## src/rtl/control_sequencer.sv

```systemverilog
// control_sequencer: microcoded T-state sequencer for the 4-bit bus computer.
// Ports:
//   CLK, RESET        clock; asynchronous active-high reset (tstate=1, halted=0)
//   run               1 = sequence, 0 = pause (state held, strobes forced low)
//   opcode, carry     IR opcode nibble and ALU carry flag (carry used by JC only)
//   pc_en/pc_oe/pc_we program counter increment / bus drive / jump load
//   mar_we, ram_oe, ram_we, ir_we, ir_oe, a_we, a_oe, b_we, alu_oe, alu_sub, out_we
//                     register bus strobes, one control word per clock
//   halted, tstate    HLT reached; current step 1..6
module control_sequencer #(
    parameter int OP_W    = 4,
    parameter int VERBOSE = 0
) (
    input  logic            CLK,
    input  logic            RESET,
    input  logic            run,
    input  logic [OP_W-1:0] opcode,
    input  logic            carry,
    output logic            pc_en,
    output logic            pc_oe,
    output logic            pc_we,
    output logic            mar_we,
    output logic            ram_oe,
    output logic            ram_we,
    output logic            ir_we,
    output logic            ir_oe,
    output logic            a_we,
    output logic            a_oe,
    output logic            b_we,
    output logic            alu_oe,
    output logic            alu_sub,
    output logic            out_we,
    output logic            halted,
    output logic [2:0]      tstate
);
    if (OP_W != 4) begin : g_bad_op_w
        $error("control_sequencer: only OP_W=4 is supported");
    end
    if (VERBOSE != 0 && VERBOSE != 1) begin : g_bad_verbose
        $error("control_sequencer: VERBOSE must be 0 or 1");
    end

    typedef enum logic [2:0] {
        T1 = 3'd1, T2 = 3'd2, T3 = 3'd3, T4 = 3'd4, T5 = 3'd5, T6 = 3'd6
    } tstate_e;

    localparam logic [OP_W-1:0] OP_LDA = OP_W'(1);
    localparam logic [OP_W-1:0] OP_ADD = OP_W'(2);
    localparam logic [OP_W-1:0] OP_SUB = OP_W'(3);
    localparam logic [OP_W-1:0] OP_STA = OP_W'(4);
    localparam logic [OP_W-1:0] OP_LDI = OP_W'(5);
    localparam logic [OP_W-1:0] OP_JMP = OP_W'(6);
    localparam logic [OP_W-1:0] OP_JC  = OP_W'(7);
    localparam logic [OP_W-1:0] OP_OUT = OP_W'(14);
    localparam logic [OP_W-1:0] OP_HLT = OP_W'(15);

    // Control word bit positions, MSB first: pc_en .. out_we.
    localparam logic [13:0] PC_EN   = 14'h2000;
    localparam logic [13:0] PC_OE   = 14'h1000;
    localparam logic [13:0] PC_WE   = 14'h0800;
    localparam logic [13:0] MAR_WE  = 14'h0400;
    localparam logic [13:0] RAM_OE  = 14'h0200;
    localparam logic [13:0] RAM_WE  = 14'h0100;
    localparam logic [13:0] IR_WE   = 14'h0080;
    localparam logic [13:0] IR_OE   = 14'h0040;
    localparam logic [13:0] A_WE    = 14'h0020;
    localparam logic [13:0] A_OE    = 14'h0010;
    localparam logic [13:0] B_WE    = 14'h0008;
    localparam logic [13:0] ALU_OE  = 14'h0004;
    localparam logic [13:0] ALU_SUB = 14'h0002;
    localparam logic [13:0] OUT_WE  = 14'h0001;

    tstate_e     tstate_q, tstate_d;
    logic        halted_q, halted_d;
    logic [13:0] cw, ctl;
    logic        is_nop;

    // Opcodes with no execute steps finish right after fetch.
    assign is_nop = !(opcode inside {OP_LDA, OP_ADD, OP_SUB, OP_STA, OP_LDI,
                                     OP_JMP, OP_JC, OP_OUT, OP_HLT});

    always_comb begin
        tstate_d = tstate_q;
        halted_d = halted_q;
        cw       = '0;
        case (tstate_q)
            T1: begin
                cw       = PC_OE | MAR_WE;
                tstate_d = T2;
            end
            T2: begin
                cw       = PC_EN;
                tstate_d = T3;
            end
            T3: begin
                cw       = RAM_OE | IR_WE;
                tstate_d = is_nop ? T1 : T4;
            end
            T4: begin
                tstate_d = T1;
                case (opcode)
                    OP_LDA, OP_ADD, OP_SUB, OP_STA: begin
                        cw       = IR_OE | MAR_WE;
                        tstate_d = T5;
                    end
                    OP_LDI: cw = IR_OE | A_WE;
                    OP_JMP: cw = IR_OE | PC_WE;
                    OP_JC:  cw = carry ? (IR_OE | PC_WE) : '0;
                    OP_OUT: cw = A_OE | OUT_WE;
                    OP_HLT: begin
                        tstate_d = T4;
                        halted_d = 1'b1;
                    end
                    default: cw = '0;
                endcase
            end
            T5: begin
                tstate_d = T1;
                case (opcode)
                    OP_LDA: cw = RAM_OE | A_WE;
                    OP_STA: cw = A_OE | RAM_WE;
                    OP_ADD, OP_SUB: begin
                        cw       = RAM_OE | B_WE;
                        tstate_d = T6;
                    end
                    default: cw = '0;
                endcase
            end
            T6: begin
                tstate_d = T1;
                cw       = (opcode == OP_ADD || opcode == OP_SUB) ? (ALU_OE | A_WE) : '0;
                cw       = cw | ((opcode == OP_SUB) ? ALU_SUB : '0);
            end
            default: tstate_d = T1;
        endcase
        // Pause and halt freeze everything; the IR is never strobed while paused.
        if (!run || halted_q) begin
            tstate_d = tstate_q;
            halted_d = halted_q;
        end
    end

    always_ff @(posedge CLK or posedge RESET) begin
        if (RESET) begin
            tstate_q <= T1;
            halted_q <= 1'b0;
        end else begin
            tstate_q <= tstate_d;
            halted_q <= halted_d;
        end
    end

    assign ctl = (RESET || !run || halted_q) ? '0 : cw;
    assign {pc_en, pc_oe, pc_we, mar_we, ram_oe, ram_we, ir_we, ir_oe,
            a_we, a_oe, b_we, alu_oe, alu_sub, out_we} = ctl;
    assign halted = halted_q;
    assign tstate = tstate_q;
endmodule

```

## config.mk

```make
export PLATFORM = asap7
export DESIGN_NAME = control_sequencer
export DESIGN_NICKNAME = d
export VERILOG_FILES = /design/src/rtl/control_sequencer.sv
export SDC_FILE = /design/constraint.sdc
export NUM_CORES = 1
export LEC_CHECK = 0
export ABC_AREA = 1
export BUFFER_PORTS_ARGS = -buffer_cell BUFx2_ASAP7_75t_R
export CORE_MARGIN = 1
export CORE_UTILIZATION = 45
export CORNER = TC
export CTS_CLUSTER_DIAMETER = 20
export DETAILED_ROUTE_END_ITERATION = 8
export PLACE_DENSITY = 0.7
export SYNTH_ARGS = -nofsm -noshare
export SYNTH_HDL_FRONTEND = slang
export SYNTH_SLANG_ARGS = --single-unit
```

## constraint.sdc

```tcl
# times in ps, capacitances in fF
create_clock -name CLK -period 340 [get_ports CLK]
set_clock_uncertainty 10 [all_clocks]
set_input_delay 85 -clock CLK [delete_from_list [all_inputs] [get_ports CLK]]
set_output_delay 85 -clock CLK [all_outputs]
set_load 0.5 [all_outputs]
```

==> results by group <==
Floorplan
  • Initial Util: 47.6%
  • Area of the core: 21.6 sq um
  • Die height: 6.78 um
  • Die Area: 45.9 sq um
  • Num ports: 26
  • # rows: 17
  • Die width: 6.78 um

GRT
  • Largest net degree at the start of global routing: 11
  • Overflow after GRT: 0
  • Total track usage: 6.09%
  • First-pass GRT wire length: 343 um
  • Vias in the first global route: 855

Routing
  • Pre-Repair DR Iteration Count: 2
  • WL/cell: 1.24 um
  • Via-per-instance ratio: 5.32
  • DRT Wirelength: 209 um
  • Via Count: 894
  • Initial DRC count: 24
  • Drc violations: 0
  • Antenna-violating nets left: 0

Pwr
  • Combinational power share: 70.0%
  • Net Switching: 0.0643 mW
  • Sw frac: 45.8%
  • Clock power frac: 10.3%
  • Sequential power share: 19.6%
  • Max rail drop VDD: 3750 uV
  • Pint: 0.0762 mW
  • Pleak: 12.9 nW
  • Power Dens Cells: 9600 mW/mm^2

Synthesis
  • Synth Area per Inst: 0.114 sq um
  • Post-Synthesis Cells: 90
  • Post-synthesis simple-gate area fraction: 56.1%
  • Seq/Total Area, Yosys: 14.8%
  • Synthesized-area fraction occupied by adder cells: 0%
  • Largest cells by area after synthesis: DFFASRHQNx1, NOR2x2, NAND2x1, AOI21x1, AND2x2
  • Syn. warnings: 1
  • Top cell type's share of synthesized area: 14.8%
  • Cell area after synthesis: 10.3 sq um
  • Xor/xnor share of the synthesized area: 1.56%
  • Synth area leader: DFFASRHQNx1
  • Distinct cell type count after synthesis: 25
  • Synthesized flop and latch total: 4
  • Combinational family with the most area after synthesis: simple AND/OR/NAND/NOR gates
  • Compound-cell area share of the yosys netlist: 19.7%

Critical path
  • Slowest-stage cell, CP: BUFx2
  • Worst setup SP type: input port
  • Critical Path, Cell by Cell: BUFx2, INVx2, NOR2x1, NAND2x1, AND2x4, NAND2x2, NAND2x2, AOI21x1, BUFx2
  • Worst-path fanout max: 4
  • Critical path arrival: 242 ps
  • Max incr delay on CP: 24 ps
  • Crit end category: output port
  • Crit path kind: input port to output port
  • Worst EP required: 245 ps

Clock tree
  • Htree depth: 1
  • CTS tree: done
  • Clock Path Buffers: 2
  • Clock transition at the registers of the reported paths: 10 ps
  • Hold-fix buffer count after cts: 0
  • Root buf cell: BUFx2
  • TritonCTS Buffers: 3
  • Clock Sinks: 4
  • Worst-Skew Late Latency: 35 ps

Worst hold path
  • Worst hold path type: input port to async pin

STA
  • Fin Hold WS: 50.0 ps
  • Post-Route Setup TNS: 0 ps
  • Slew headroom: 82.3%
  • Unrepaired setup endpoints after global routing: false
  • F_max: 2.97 GHz
  • Hold Fails Final Rpt: 0
  • Final worst path period share: 99.0%
  • Max-slew violation count: 0
  • Endpoints failing setup: 0
  • Minimum clock period: 337 ps
  • Worst Tran Pin Value: 56.5 ps

Layout
  • Multi-input logic area: 8.00 sq um
  • Diodes inserted: 0
  • Syn-to-layout area delta: 42.6%
  • Nets: 144
  • Sequential Area: 1.52 sq um
  • # fillers: 137
  • Share of layout cells above drive strength 1: 58.2%

Placed design
  • DPL Wire Length: 179 um
  • Port bufs: 25
  • Final Wtd Congestion: 0.489

Run status
  • Outcome: completed

Job
  • Max cap viols: 0
power groups by stage:
stage | Sequential [mW] | Clock [mW] | Combinational, mW
3_3_place_gp | 0.0324 | 0 | 0.0853
5_1_grt | 0.0282 | 0.0154 | 0.103
3_5_place_dp | 0.0324 | 0 | 0.0860
6_report | 0.0276 | 0.0145 | 0.0984
2_1_floorplan | 0.0330 | 0 | 0.0629
4_1_cts | 0.0311 | 0.0146 | 0.0894
metal layers:
metal / wire length (um) / GRT usage (%)
M2: 79 / 13.2
M7: 0 / 0
M4: 20 / 2.79
M3: 95 / 11.3
M6: 0 / 0
M5: 13 / 2.66
logic make-up (layout without fill, tap and decap cells):
family	after synthesis	count (layout)
AOI/OAI and AO/OA	18	18
and+or+nand+nor	52	52
xor gates and xnor gates	1	1
other	1	4
DFF	4	4
buffers and inverters	14	55
layout by cell type, fill, tap and decap left out:
| master | instances |
|---|---|
| AND2x2 | 9 |
| AND2x4 | 2 |
| AND3x1 | 4 |
| AND3x4 | 3 |
| AND4x1 | 1 |
| AO21x1 | 3 |
| AO21x2 | 1 |
| AOI21x1 | 7 |
| BUFx2 | 27 |
| BUFx3 | 14 |
| DFFASRHQNx1 | 4 |
| INVx1 | 8 |
| INVx2 | 3 |
| INVx3 | 2 |
| INVx4 | 1 |
| NAND2x1 | 10 |
| NAND2x2 | 5 |
| NAND3x1 | 1 |
| NOR2x1 | 8 |
| NOR2x2 | 7 |
| OA21x2 | 2 |
| OAI21x1 | 3 |
| OAI22x1 | 2 |
| OR2x2 | 1 |
| OR4x1 | 1 |
| TIEHIx1 | 4 |
| XOR2x2 | 1 |
state kept, by name, indices dropped and copies added (netlist names):
register and cells:
tstate 3, halted 1
critical path: cells and delay by family:
kind / cells / cell delay [ps]
and+or+nand+nor: 5 / 88
buffers and inverters: 3 / 56
AOI/OAI and AO/OA: 1 / 11
synthesized netlist by cell type, drive strengths merged:
cell type   n
AOI21       7
OR2         1
OA21        2
NAND3       1
AND4        1
NAND2      15
AO21        4
XOR2        1
OAI21       3
TIEHI       1
AND2       11
INV        14
AND3        7
NOR2       15
OAI22       2
OR4         1
DFFASRHQN   4
area by class of cell:
type,instances,share of cell area [%]
multi-input combinational,71,54.7
timing repair buffer,38,20.3
sequential,4,10.4
tap,34,6.77
inverter,14,5.18
clock buffer,3,1.49
tie,4,1.20
per-stage QoR:
step	power [mW]	instances	util, %	area [sq um]	setup slack, ps
6_report	0.141	168	67.9	14.6	3.30
5_1_grt	0.147	168	67.9	14.6	0.0975
2_1_floorplan	0.0959	93	-	10.4	54.9
3_3_place_gp	0.118	160	64.5	13.9	6.39
4_1_cts	0.135	164	65.9	14.2	3.64
3_5_place_dp	0.118	160	64.5	13.9	4.11
final timing paths:
check,start,endpoint,slack (ps),cells after the start
setup / recovery,opcode[2],ir_oe,3,9
hold / removal,RESET,halted,50,2
setup reg to reg,tstate[1],tstate[0],120,6
hold reg to reg,halted,halted,72,2
max in group asynchronous,RESET,tstate[0],239,2
min in group CLK,run,halted,65,2
what timing repair did:
item	CTS	global route
gates resized for setup	0	2
pin swaps	0	3
setup buffers	1	4
setup endpoints to repair	1	5
endpoints found under the hold margin	0	0
No activity file was read; power rests on OpenSTA's default activity.
